$ cat config.mk
export PLATFORM = asap7
export DESIGN_NAME = tft_spi_rx_decoder
export DESIGN_NICKNAME = d
export VERILOG_FILES = /design/src/rtl/tft_pkg.sv /design/src/rtl/tft_spi_rx_shifter.sv /design/src/rtl/tft_spi_rx_decoder.sv
export SDC_FILE = /design/constraint.sdc
export NUM_CORES = 1
export LEC_CHECK = 0
export ABC_AREA = 1
export BUFFER_PORTS_ARGS = -buffer_cell BUFx2_ASAP7_75t_R
export CAP_MARGIN = 30
export CORE_AREA = 1 1 17.8 18
export CORNER = WC
export DETAILED_ROUTE_END_ITERATION = 16
export DIE_AREA = 0 0 18.8 19
export HOLD_SLACK_MARGIN = 5.0
export SYNTH_ARGS = -nofsm -noshare
export SYNTH_HDL_FRONTEND = slang
export SYNTH_HIERARCHICAL = 1
export SYNTH_MINIMUM_KEEP_SIZE = 0
export SYNTH_SLANG_ARGS = --single-unit
$ cat constraint.sdc
# times in ps, capacitances in fF
create_clock -name CLK -period 1765 [get_ports CLK]
set_input_delay 264.75 -clock CLK [delete_from_list [all_inputs] [get_ports CLK]]
set_output_delay 264.75 -clock CLK [all_outputs]
set_load 0.5 [all_outputs]
$ cat src/rtl/tft_pkg.sv
// Shared constants for the TFT SPI receive path: panel register indices and FSM state encoding.
package tft_pkg;

    localparam logic [7:0] IDX_RAM_ADDR1 = 8'h20;
    localparam logic [7:0] IDX_RAM_ADDR2 = 8'h21;
    localparam logic [7:0] IDX_GRAM_WR   = 8'h22;
    localparam logic [7:0] IDX_HWIN1     = 8'h36;
    localparam logic [7:0] IDX_HWIN2     = 8'h37;
    localparam logic [7:0] IDX_VWIN1     = 8'h38;
    localparam logic [7:0] IDX_VWIN2     = 8'h39;

    localparam logic [1:0] ST_IDLE  = 2'd0;
    localparam logic [1:0] ST_SHIFT = 2'd1;
    localparam logic [1:0] ST_WORD  = 2'd2;

endpackage

$ cat src/rtl/tft_spi_rx_shifter.sv
// Synchronises the SPI pins, detects SCK rises and assembles {RS,16-bit} words.
// TFT_RX_FRAMECHK_EN adds a pulse on o_frame_err when CS_n aborts a partial word.
module tft_spi_rx_shifter
    import tft_pkg::*;
#(
    parameter int SYNC_STAGES = 2
) (
    input  logic        i_clk,
    input  logic        i_rst,
    input  logic        i_sck,
    input  logic        i_mosi,
    input  logic        i_cs_n,
    input  logic        i_rs,
    output logic        o_word_valid,
    output logic        o_word_rs,
    output logic [15:0] o_word_data,
    output logic        o_frame_err,
    output logic [1:0]  o_state
);

    logic [SYNC_STAGES-1:0] r_sck_sync;
    logic [SYNC_STAGES-1:0] r_mosi_sync;
    logic [SYNC_STAGES-1:0] r_cs_sync;
    logic [SYNC_STAGES-1:0] r_rs_sync;
    logic                   r_sck_d;
    logic [1:0]             r_state;
    logic [3:0]             r_cnt;
    logic [15:0]            r_shift;
    logic                   r_rs_cap;
    logic                   r_word_valid;
    logic                   r_word_rs;
    logic [15:0]            r_word_data;
    logic                   w_sck;
    logic                   w_mosi;
    logic                   w_cs_n;
    logic                   w_rs;
    logic                   w_sck_rise;

    // CS_n synchroniser resets to the deselected level so reset never looks like a frame start.
    always_ff @(posedge i_clk or posedge i_rst) begin
        if (i_rst) begin
            r_sck_sync  <= '0;
            r_mosi_sync <= '0;
            r_cs_sync   <= '1;
            r_rs_sync   <= '0;
            r_sck_d     <= 1'b0;
        end else begin
            r_sck_sync  <= {r_sck_sync[SYNC_STAGES-2:0], i_sck};
            r_mosi_sync <= {r_mosi_sync[SYNC_STAGES-2:0], i_mosi};
            r_cs_sync   <= {r_cs_sync[SYNC_STAGES-2:0], i_cs_n};
            r_rs_sync   <= {r_rs_sync[SYNC_STAGES-2:0], i_rs};
            r_sck_d     <= w_sck;
        end
    end

    assign w_sck      = r_sck_sync[SYNC_STAGES-1];
    assign w_mosi     = r_mosi_sync[SYNC_STAGES-1];
    assign w_cs_n     = r_cs_sync[SYNC_STAGES-1];
    assign w_rs       = r_rs_sync[SYNC_STAGES-1];
    assign w_sck_rise = w_sck & ~r_sck_d;

    always_ff @(posedge i_clk or posedge i_rst) begin
        if (i_rst) begin
            r_state      <= ST_IDLE;
            r_cnt        <= 4'd0;
            r_shift      <= 16'd0;
            r_rs_cap     <= 1'b0;
            r_word_valid <= 1'b0;
            r_word_rs    <= 1'b0;
            r_word_data  <= 16'd0;
        end else begin
            r_word_valid <= 1'b0;
            case (r_state)
                ST_IDLE: begin
                    r_cnt <= 4'd0;
                    if (!w_cs_n) r_state <= ST_SHIFT;
                end
                ST_SHIFT: begin
                    if (w_cs_n) begin
                        r_state <= ST_IDLE;
                        r_cnt   <= 4'd0;
                    end else if (w_sck_rise) begin
                        r_shift <= {r_shift[14:0], w_mosi};
                        r_cnt   <= r_cnt + 4'd1;
                        if (r_cnt == 4'd15) begin
                            r_rs_cap <= w_rs;
                            r_state  <= ST_WORD;
                        end
                    end
                end
                ST_WORD: begin
                    r_word_valid <= 1'b1;
                    r_word_rs    <= r_rs_cap;
                    r_word_data  <= r_shift;
                    r_cnt        <= 4'd0;
                    r_state      <= w_cs_n ? ST_IDLE : ST_SHIFT;
                end
                default: r_state <= ST_IDLE;
            endcase
        end
    end

`ifdef TFT_RX_FRAMECHK_EN
    logic r_frame_err;

    always_ff @(posedge i_clk or posedge i_rst) begin
        if (i_rst) r_frame_err <= 1'b0;
        else       r_frame_err <= (r_state == ST_SHIFT) && w_cs_n && (r_cnt != 4'd0);
    end

    assign o_frame_err = r_frame_err;
`else
    assign o_frame_err = 1'b0;
`endif

    assign o_word_valid = r_word_valid;
    assign o_word_rs    = r_word_rs;
    assign o_word_data  = r_word_data;
    assign o_state      = r_state;

endmodule

$ cat src/rtl/tft_spi_rx_decoder.sv
// Panel-side decoder: turns received SPI words into register writes and windowed GRAM pixel writes.
// Optional macro TFT_RX_FRAMECHK_EN enables frame_err (generated in the shifter).
module tft_spi_rx_decoder
    import tft_pkg::*;
#(
    parameter int         SYNC_STAGES = 2,
    parameter logic [7:0] H_END_RST   = 8'hAF,
    parameter logic [7:0] V_END_RST   = 8'hDB
) (
    input  logic        CLK,
    input  logic        RST,
    input  logic        spi_sck,
    input  logic        spi_mosi,
    input  logic        spi_cs_n,
    input  logic        spi_rs,
    output logic        word_valid,
    output logic        word_rs,
    output logic [15:0] word_data,
    output logic        reg_wr,
    output logic [7:0]  reg_idx,
    output logic [15:0] reg_data,
    output logic        pix_valid,
    output logic [15:0] pix_data,
    output logic [7:0]  pix_x,
    output logic [7:0]  pix_y,
    output logic        frame_err,
    output logic [1:0]  dbg_state
);

    logic        w_word_valid;
    logic        w_word_rs;
    logic [15:0] w_word_data;
    logic        r_reg_wr;
    logic [7:0]  r_idx;
    logic [15:0] r_reg_data;
    logic        r_pix_valid;
    logic [15:0] r_pix_data;
    logic [7:0]  r_pix_x;
    logic [7:0]  r_pix_y;
    logic [7:0]  r_x;
    logic [7:0]  r_y;
    logic [7:0]  r_hsa;
    logic [7:0]  r_hea;
    logic [7:0]  r_vsa;
    logic [7:0]  r_vea;

    tft_spi_rx_shifter #(.SYNC_STAGES(SYNC_STAGES)) u_shifter (
        .i_clk        (CLK),
        .i_rst        (RST),
        .i_sck        (spi_sck),
        .i_mosi       (spi_mosi),
        .i_cs_n       (spi_cs_n),
        .i_rs         (spi_rs),
        .o_word_valid (w_word_valid),
        .o_word_rs    (w_word_rs),
        .o_word_data  (w_word_data),
        .o_frame_err  (frame_err),
        .o_state      (dbg_state)
    );

    always_ff @(posedge CLK or posedge RST) begin
        if (RST) begin
            r_reg_wr    <= 1'b0;
            r_idx       <= 8'd0;
            r_reg_data  <= 16'd0;
            r_pix_valid <= 1'b0;
            r_pix_data  <= 16'd0;
            r_pix_x     <= 8'd0;
            r_pix_y     <= 8'd0;
            r_x         <= 8'd0;
            r_y         <= 8'd0;
            r_hsa       <= 8'd0;
            r_hea       <= H_END_RST;
            r_vsa       <= 8'd0;
            r_vea       <= V_END_RST;
        end else begin
            r_reg_wr    <= 1'b0;
            r_pix_valid <= 1'b0;
            if (w_word_valid) begin
                if (!w_word_rs) begin
                    r_idx <= w_word_data[7:0];
                end else if (r_idx == IDX_GRAM_WR) begin
                    r_pix_valid <= 1'b1;
                    r_pix_data  <= w_word_data;
                    r_pix_x     <= r_x;
                    r_pix_y     <= r_y;
                    // Equality-only window: an address beyond the end runs on and wraps at 8 bits.
                    if (r_x != r_hea) begin
                        r_x <= r_x + 8'd1;
                    end else begin
                        r_x <= r_hsa;
                        r_y <= (r_y == r_vea) ? r_vsa : r_y + 8'd1;
                    end
                end else begin
                    r_reg_wr   <= 1'b1;
                    r_reg_data <= w_word_data;
                    case (r_idx)
                        IDX_RAM_ADDR1: r_x   <= w_word_data[7:0];
                        IDX_RAM_ADDR2: r_y   <= w_word_data[7:0];
                        IDX_HWIN1:     r_hea <= w_word_data[7:0];
                        IDX_HWIN2:     r_hsa <= w_word_data[7:0];
                        IDX_VWIN1:     r_vea <= w_word_data[7:0];
                        IDX_VWIN2:     r_vsa <= w_word_data[7:0];
                        default: ;
                    endcase
                end
            end
        end
    end

    assign word_valid = w_word_valid;
    assign word_rs    = w_word_rs;
    assign word_data  = w_word_data;
    assign reg_wr     = r_reg_wr;
    assign reg_idx    = r_idx;
    assign reg_data   = r_reg_data;
    assign pix_valid  = r_pix_valid;
    assign pix_data   = r_pix_data;
    assign pix_x      = r_pix_x;
    assign pix_y      = r_pix_y;

endmodule

$ cat asap7_excerpts/config.mk
# From asap7/config.mk (excerpt)
# A value set with ?= is a default, which the design's own settings replace.
export DONT_USE_CELLS          = *x1p*_ASAP7* *xp*_ASAP7*
export DONT_USE_CELLS          += SDF* ICG*
export IO_PLACER_H             ?= M4
export IO_PLACER_V             ?= M5
export PLACE_DENSITY ?= 0.60
export MIN_ROUTING_LAYER       ?= M2
export MIN_CLK_ROUTING_LAYER   ?= M4
export MAX_ROUTING_LAYER       ?= M7
$ cat asap7_excerpts/tech.lef
# From asap7/lef/asap7_tech_1x_201209.lef (excerpt)
LAYER M2
  TYPE ROUTING ;
  DIRECTION HORIZONTAL ;
  WIDTH 0.018 ;
  PITCH 0.045 0.036 ;
END M2
LAYER M3
  TYPE ROUTING ;
  DIRECTION VERTICAL ;
  PITCH 0.036 ;
  WIDTH 0.018 ;
END M3
LAYER M4
  TYPE ROUTING ;
  DIRECTION HORIZONTAL ;
  PITCH 0.048 ;
  WIDTH 0.024 ;
END M4
LAYER M5
  TYPE ROUTING ;
  DIRECTION VERTICAL ;
  PITCH 0.048 ;
  WIDTH 0.024 ;
END M5
LAYER M6
  TYPE ROUTING ;
  DIRECTION HORIZONTAL ;
  PITCH 0.064 ;
  WIDTH 0.032 ;
END M6
LAYER M7
  TYPE ROUTING ;
  DIRECTION VERTICAL ;
  PITCH 0.064 ;
  WIDTH 0.032 ;
  TYPE ROUTING ;
  DIRECTION VERTICAL ;
END M7
# From asap7/lef/asap7sc7p5t_28_R_1x_220121a.lef (excerpt)
SITE asap7sc7p5t
  CLASS CORE ;
  SIZE 0.054 BY 0.270 ;
END asap7sc7p5t
$ cat asap7_excerpts/setRC.tcl
# From asap7/setRC.tcl (excerpt)
# Resistance in kohm and capacitance in fF, per um of wire. Final timing uses extracted values instead.
set_layer_rc -layer M2 -resistance 4.62311E-02 -capacitance 1.84542E-01
set_layer_rc -layer M3 -resistance 3.63251E-02 -capacitance 1.53955E-01
set_layer_rc -layer M4 -resistance 2.03083E-02 -capacitance 1.89434E-01
set_layer_rc -layer M5 -resistance 1.93005E-02 -capacitance 1.71593E-01
set_layer_rc -layer M6 -resistance 1.18619E-02 -capacitance 1.76146E-01
set_layer_rc -layer M7 -resistance 1.25311E-02 -capacitance 1.47030E-01
set_wire_rc -signal -resistance 3.23151E-02 -capacitance 1.73323E-01
set_wire_rc -clock -resistance 5.13971E-02 -capacitance 1.44549E-01
$ cat asap7_excerpts/cells.lib
/* Parts of the Liberty data used for synthesis and timing (excerpt, values as in the source).
   Cells: for some kinds of gate, the type with the most total area after synthesis. Some cells of
   the worst setup path after layout are included. Some of that path's arcs have their delay table,
   in full. The other tables are samples, cut to their first index points. Units and nominal
   conditions, the same in each file, are given once. Everything else is left out. */
/* asap7/lib/NLDM/asap7sc7p5t_AO_RVT_SS_nldm_211120.lib.gz */
library (asap7sc7p5t_AO_RVT_SS_nldm_211120) {
  delay_model : table_lookup;
  capacitive_load_unit (1,ff);
  leakage_power_unit : "1pW";
  time_unit : "1ps";
  voltage_unit : "1V";
  nom_temperature : 100;
  nom_voltage : 0.63;
  operating_conditions (PVT_0P63V_100C) {
    process : 1;
    temperature : 100;
    voltage : 0.63;
  }
  cell (AO21x1_ASAP7_75t_R) {
    area : 0.08748;
    leakage_power () {
      value : 1595.57;
    }
    pin (Y) {
      direction : output;
      function : "(A1 * A2) + (B)";
    }
    pin (A1) {
      direction : input;
      capacitance : 0.514506;
      rise_capacitance : 0.514506;
      fall_capacitance : 0.50706;
    }
    pin (A2) {
      direction : input;
      capacitance : 0.528252;
      rise_capacitance : 0.528014;
      fall_capacitance : 0.528252;
    }
    pin (B) {
      direction : input;
      capacitance : 0.529141;
      rise_capacitance : 0.525341;
      fall_capacitance : 0.529141;
    }
  }
}
/* asap7/lib/NLDM/asap7sc7p5t_SEQ_RVT_SS_nldm_220123.lib */
library (asap7sc7p5t_SEQ_RVT_SS_nldm_220123) {
  power_lut_template (passive_power_template_7x1) {
    variable_1 : input_transition_time;
  }
  cell (DFFASRHQNx1_ASAP7_75t_R) {
    area : 0.37908;
    leakage_power () {
      value : 4004.39;
    }
    pin (QN) {
      direction : output;
      function : "IQN";
    }
    pin (CLK) {
      direction : input;
      capacitance : 0.433982;
      rise_capacitance : 0.433982;
      fall_capacitance : 0.433396;
      internal_power () {
        when : "(!D * !RESETN * !SETN * !QN)";
        rise_power (passive_power_template_7x1) {
          index_1 ("5, 10, 20");
          values ( \
            "0.212268, 0.210696, 0.208206" \
          );
        }
      }
    }
    pin (D) {
      direction : input;
      capacitance : 0.527811;
      rise_capacitance : 0.527811;
      fall_capacitance : 0.521693;
    }
    pin (RESETN) {
      direction : input;
      capacitance : 0.704025;
      rise_capacitance : 0.704025;
      fall_capacitance : 0.701066;
    }
    pin (SETN) {
      direction : input;
      capacitance : 1.02641;
      rise_capacitance : 1.02641;
      fall_capacitance : 1.0259;
    }
    ff (IQN,IQNN) {
      clear : "!SETN";
      clocked_on : "CLK";
      next_state : "!D";
      preset : "!RESETN";
    }
  }
}
/* asap7/lib/NLDM/asap7sc7p5t_SIMPLE_RVT_SS_nldm_211120.lib.gz */
library (asap7sc7p5t_SIMPLE_RVT_SS_nldm_211120) {
  lu_table_template (delay_template_7x7_x1) {
    variable_1 : input_net_transition;
    variable_2 : total_output_net_capacitance;
  }
  power_lut_template (power_template_7x7_x1) {
    variable_1 : input_transition_time;
    variable_2 : total_output_net_capacitance;
  }
  cell (NAND2x2_ASAP7_75t_R) {
    area : 0.1458;
    pin (Y) {
      direction : output;
      function : "(!A) + (!B)";
      timing () {
        related_pin : "B";
        timing_sense : negative_unate;
        timing_type : combinational;
        cell_rise (delay_template_7x7_x1) {
          index_1 ("5, 10, 20, 40, 80, 160, 320");
          index_2 ("1.44, 2.88, 5.76, 11.52, 23.04, 46.08, 92.16");
          values ( \
            "12.5531, 17.464, 26.9056, 45.491, 82.4488, 156.264, 303.832", \
            "14.2328, 19.1879, 28.5666, 47.2106, 84.1938, 158.037, 305.62", \
            "17.7064, 22.496, 32.0957, 50.7864, 87.796, 161.614, 309.143", \
            "23.2688, 29.5775, 39.4848, 58.0699, 95.0399, 168.9, 316.62", \
            "31.0298, 39.5017, 52.8463, 73.075, 109.878, 183.916, 331.318", \
            "41.5587, 53.3511, 71.7059, 99.4374, 140.659, 214.052, 361.348", \
            "56.8336, 72.1431, 97.1598, 135.037, 192.07, 276.073, 422.826" \
          );
        }
      }
    }
    pin (A) {
      direction : input;
      capacitance : 1.79122;
      rise_capacitance : 1.79122;
      fall_capacitance : 1.73033;
    }
    pin (B) {
      direction : input;
      capacitance : 1.91095;
      rise_capacitance : 1.91095;
      fall_capacitance : 1.90864;
    }
  }
  cell (NOR2x1_ASAP7_75t_R) {
    area : 0.08748;
    leakage_power () {
      value : 1352.53;
    }
    pin (Y) {
      direction : output;
      function : "(!A * !B)";
      internal_power () {
        related_pin : "B";
        rise_power (power_template_7x7_x1) {
          index_1 ("5, 10, 20");
          index_2 ("0.72, 1.44, 2.88");
          values ( \
            "0.179063, 0.181669, 0.1831", \
            "0.174262, 0.177388, 0.180003", \
            "0.170389, 0.172932, 0.176836" \
          );
        }
      }
    }
    pin (A) {
      direction : input;
      capacitance : 0.940205;
      rise_capacitance : 0.913092;
      fall_capacitance : 0.940205;
    }
    pin (B) {
      direction : input;
      capacitance : 0.955654;
      rise_capacitance : 0.955654;
      fall_capacitance : 0.953931;
    }
  }
  cell (NOR2x2_ASAP7_75t_R) {
    area : 0.1458;
    pin (Y) {
      direction : output;
      function : "(!A * !B)";
      timing () {
        related_pin : "B";
        timing_sense : negative_unate;
        timing_type : combinational;
        cell_rise (delay_template_7x7_x1) {
          index_1 ("5, 10, 20, 40, 80, 160, 320");
          index_2 ("1.44, 2.88, 5.76, 11.52, 23.04, 46.08, 92.16");
          values ( \
            "12.3459, 17.1051, 26.3921, 44.7847, 81.5403, 154.86, 301.297", \
            "13.7736, 18.5848, 27.926, 46.3576, 82.9721, 156.307, 302.844", \
            "16.6781, 21.4803, 30.8185, 49.2726, 85.8668, 159.17, 305.61", \
            "20.7427, 27.0768, 37.1449, 55.6709, 92.3044, 165.312, 311.849", \
            "25.6614, 34.1829, 47.7069, 68.4338, 105.231, 178.364, 324.004", \
            "31.064, 42.6619, 60.8391, 88.4123, 131.155, 204.422, 350.074", \
            "36.9558, 51.8464, 76.2493, 112.993, 170.197, 256.391, 402.976" \
          );
        }
      }
    }
    pin (A) {
      direction : input;
      capacitance : 1.81013;
      rise_capacitance : 1.75854;
      fall_capacitance : 1.81013;
    }
    pin (B) {
      direction : input;
      capacitance : 1.92722;
      rise_capacitance : 1.92722;
      fall_capacitance : 1.9247;
    }
  }
}
; ---- Cells and area after synthesis, for the excerpt's cell types
[synth_cell_usage]
columns = cell, n, total_area_um2
row1 = DFFASRHQNx1, 156, 59.136
row2 = NOR2x1, 121, 10.585
row3 = AO21x1, 93, 8.136
row4 = NOR2x2, 6, 0.875
row5 = NAND2x2, 4, 0.583
row6 = types not in the excerpt (27), 486, 45.198
row7 = total, 866, 124.513

; ---- Cell delays on the worst setup path of the routed design
; Loads are pin plus wire capacitance. Wire resistance can move a delay away from a plain table lookup.
[layout_path_start]
path_kind = reg2reg
launch_clk_at_ps = 127.7
[layout_path_arcs]
columns = cell, arc, edge_in_out, wire_delay_in_ps, in_slew_ps, load_fF, cell_delay_ps
row1 = DFFASRHQNx1, CLK -> QN, rise -> rise, 0.0, 28.8, 9.64, 153.6
row2 = INVx11, A -> Y, rise -> fall, 1.1, 160.1, 9.39, 33.5
row3 = NOR2x2, B -> Y, fall -> rise, 0.7, 42.0, 3.45, 29.4
row4 = NAND3x2, C -> Y, rise -> fall, 0.2, 43.1, 9.29, 38.3
row5 = BUFx2, A -> Y, fall -> fall, 1.2, 58.0, 21.31, 91.8
row6 = NAND2x2, B -> Y, fall -> rise, 7.6, 125.7, 26.08, 133.7
row7 = NOR2x2, B -> Y, rise -> fall, 7.6, 215.7, 14.30, 106.6
row8 = INVx5, A -> Y, fall -> rise, 4.6, 127.8, 8.31, 44.1
row9 = OAI21x1, A2 -> Y, rise -> fall, 1.1, 58.4, 1.03, 23.4
row10 = NAND2x1, B -> Y, fall -> rise, 0.1, 44.9, 0.63, 23.2
[layout_capture]
arrival_time_ps = 829.6
required_ps = 1857.4
slack_ps = 1027.7

==> summary.md <==
The run finished with clean final reports. The required time of the critical path was 1857 ps. The endpoint of the worst-slack reg-to-reg timing path is r_hea[2]. The share of async-settable or async-resettable flops after synthesis was 100.0%; the basic-gate share of the synthesized area counting and, or, nand and nor cells was 21.70%.

By instance count, the leading cell after synthesis is DFFASRHQNx1. In this run the biggest area consumer among cell types represents 47.49% of the synthesized area. Class of the worst hold path: reg -> reg. For the post-route antenna net violation count, the log shows 0. For the first-pass detailed-route iteration total, the log shows 3. Summing the sequential cell areas from Yosys gives 47.49% of the chip area. Summing the areas of all xor and xnor instances in the mapped netlist gives 5.410% of the synthesized area.

No sink is reached through more buffers than the 2 on the longest clock path. The worst hold path begins at u_shifter/r_sck_sync[0]. After detailed routing, the total wire length is 2363 um. The worst register-to-register path has a setup slack of 1028 ps.

Critical path class: reg -> reg. The floorplan die height was 19 um; the total CTS buffers was 17. For this design, the sink count on the clock tree is 156.

Of all nets on the critical path, the largest fanout is 27. Tracing the worst setup path back leads to its startpoint at reg_idx[0]. For the number of pins exceeding their max-slew limit in the final report, the log shows 0.

The mean number of vias per cell is 6.378. After clock tree synthesis, the setup repair step added 0 buffers. After layout, the minimum clock period comes to 737.3 ps.

The multi-input combinational cells in the finished layout cover a total of 55.01 um2. The synthesized-area fraction occupied by adder cells was 0%; the worst setup skew after layout was 10.28 ps. The synthesized netlist devotes 17.07% of its cell area to compound gates.

The tools report the number of inserted filler cells in the final layout as 1,517. The endpoint with the worst hold slack was u_shifter/r_sck_sync[1]. The post-DP HPWL is 1715 um, and the register clock-pin slew on the reported worst setup and hold paths is 29 ps. For the pin with the worst max-slew slack, the measured transition is 259.6 ps. The tools report the number of nets in the layout as 1,100.

Clock tree synthesis selected as its root buffer the cell BUFx4. Headroom to the max-slew limit came out at 18.89%. The worst reg-to-reg path cell count was 9; the largest net degree at the start of global routing was 66. The number of cells upsized or downsized after cts is 0. The tools report the arrival time reported for the critical path endpoint as 830 ps. Dividing the detail-routed wire length by the instance count gives 1.920 um. The worst-case hold slack is 67.03 ps. After synthesis the cells add up to 124.5 um2. In the routed design, unresolved DRC markers number 0. The number of H-tree levels is 4.

The power density normalized to cell area came out at 1043 mW/mm2. For this run, the number of Yosys warnings is 33. Buffers placed on the I/O ports in this run total 83.

The largest area contributor in the synthesized netlist is DFFASRHQNx1. Static timing analysis puts the maximum clock frequency at 1.356 GHz. After synthesis, the mean cell area works out to 0.1438 um2. The tools report the kind of end point of the critical path as a flip-flop.

The sequential cells in the finished layout cover a total of 59.14 um2. The global-route total usage across every layer came out at 8.334%. The commonest cells after synthesis are DFFASRHQNx1 (156), INVx1 (135), NOR2x1 (121).

The startpoint of the lowest-slack register-to-register path is reg_idx[0]. Area growth from synthesis to layout: 16.49%. Measured along the x axis, the die boundary spans 18.80 um.

In the final layout, the share of cells above drive strength 1 is 20.87%. In the synthesized netlist the dominant register cell turns out to be DFFASRHQNx1. The post-synthesis register bit count was 156; the effective utilization at floorplan was 44.43%.

0 antenna diodes ended up in the layout. By area the synthesized netlist is led by DFFASRHQNx1 (47%), NOR2x1 (8.5%), AO21x1 (6.5%). The tools report the category of the worst setup path launch point as a flip-flop. IR analysis of the VDD net gives a maximum drop of 0.0006830 V. The design draws 0.1513 mW.

The tools report the number of global-route vias before repair as 7,089. The number of violations reported at the end of detailed-routing iteration 0 was 138; the static leakage was 1610 nW. Setup total negative slack on the finished layout was measured at 0 ps. For the final-report setup violation count, the log shows 0.

The number of cells on the worst hold path is 1. TritonCTS built the clock tree. Routability-driven placement finished with a final weighted congestion of 0.5502. Largest family of logic cells by synthesized area: simple AND/OR/NAND/NOR gates. The overall overflow remaining after global route is 0, and the clock network latency to the later pin of the worst-skew pair is 128 ps. The die covers 357.2 um2. The hold violation count in the final report was 0.

After layout, the worst path uses 41.77% of the clock period. After technology mapping, the gate count stands at 866. The first global-routing pass estimated 3757 um of wire. The logs give 62 for the placement row count and 0 for the max-capacitance violation count. For this block, the via count after detailed routing is 7,851. The core region is 280.2 um2.

The count of distinct cell types in the synthesized netlist is 32. The run gives 85 as the top-level I/O count. Setup repair after global routing left no endpoint under its margin.

Buffers inserted to repair hold after CTS numbered 0.
-- through the flow --
stage	setup WS, ps	instances	cell area [um2]	util, %
after global placement	1050	1199	138.0	49.25
after CTS	1033	1231	145.0	51.76
after global routing	1001	1231	145.0	51.76
after floorplan	824.3	1020	131.2	-
after detailed placement	1040	1199	138.0	49.25
final	1028	1231	145.0	51.76
-- where the power goes --
group / internal (mW) / leakage [nW] / switching, mW
Sequential: 0.0525 / 291 / 0.00373
Combinational: 0.00560 / 1210 / 0.00943
Clock: 0.0389 / 109 / 0.0396
Total: 0.0970 / 1610 / 0.0528
-- layout make-up --
cell class	instances	share of cell area, %
timing repair buffer	87	4.383
clock inverter	14	2.392
clock buffer	18	2.463
inverter	149	4.835
sequential	156	40.77
tap	124	2.493
tie	157	4.735
multi-input combinational	526	37.93
-- state kept, by name, indices dropped and copies added (netlist names), 16 cells and up --
signal	cells
pix_data	16
reg_data	16
u_shifter/r_shift	16
u_shifter/o_word_data	16
-- critical path: stages (launching register included) --
cell and delay, ps:
DFFASRHQNx1 154, INVx11 34, NOR2x2 29, NAND3x2 38
BUFx2 92, NAND2x2 134, NOR2x2 107, INVx5 44
OAI21x1 23, NAND2x1 23
-- how the worst max path moves through the flow --
stage | end | cells after the start
floorplan | r_hea[0] | 1
global placement | r_hea[4] | 9
detailed placement | r_hea[0] | 9
CTS | r_hea[0] | 9
global route | r_hea[2] | 9
finish | r_hea[2] | 9
-- layout by cell type, fill, tap and decap left out, drive strengths merged --
cell type	n
AND4	1
CKINVDC	8
TIELO	1
DFFASRHQN	156
OAI21	43
NOR2	127
TIEHI	156
NAND3	14
BUF	105
OR3	2
XOR2	24
AND2	21
OA21	20
AO21	93
AOI21	52
INV	155
NOR3	11
XNOR2	18
AND3	30
NAND2	70
-- kinds of logic (layout without fill, tap and decap cells) --
kind of cell              Yosys count  in the layout
and+or+nand+nor                   276            276
AOI/OAI and AO/OA                 208            208
buffers and inverters             181            268
DFF                               156            156
xor gates and xnor gates           42             42
other                               3            157
-- layer usage --
metal	part of all wire [%]	GRT usage [%]	wire [um]
M4	5.9	2.077	139
M7	0	0	0
M6	0	0	0
M5	2.3	1.983	54
M3	50	16.35	1173
M2	42	20.58	995
(Power assumes the default switching activity.)
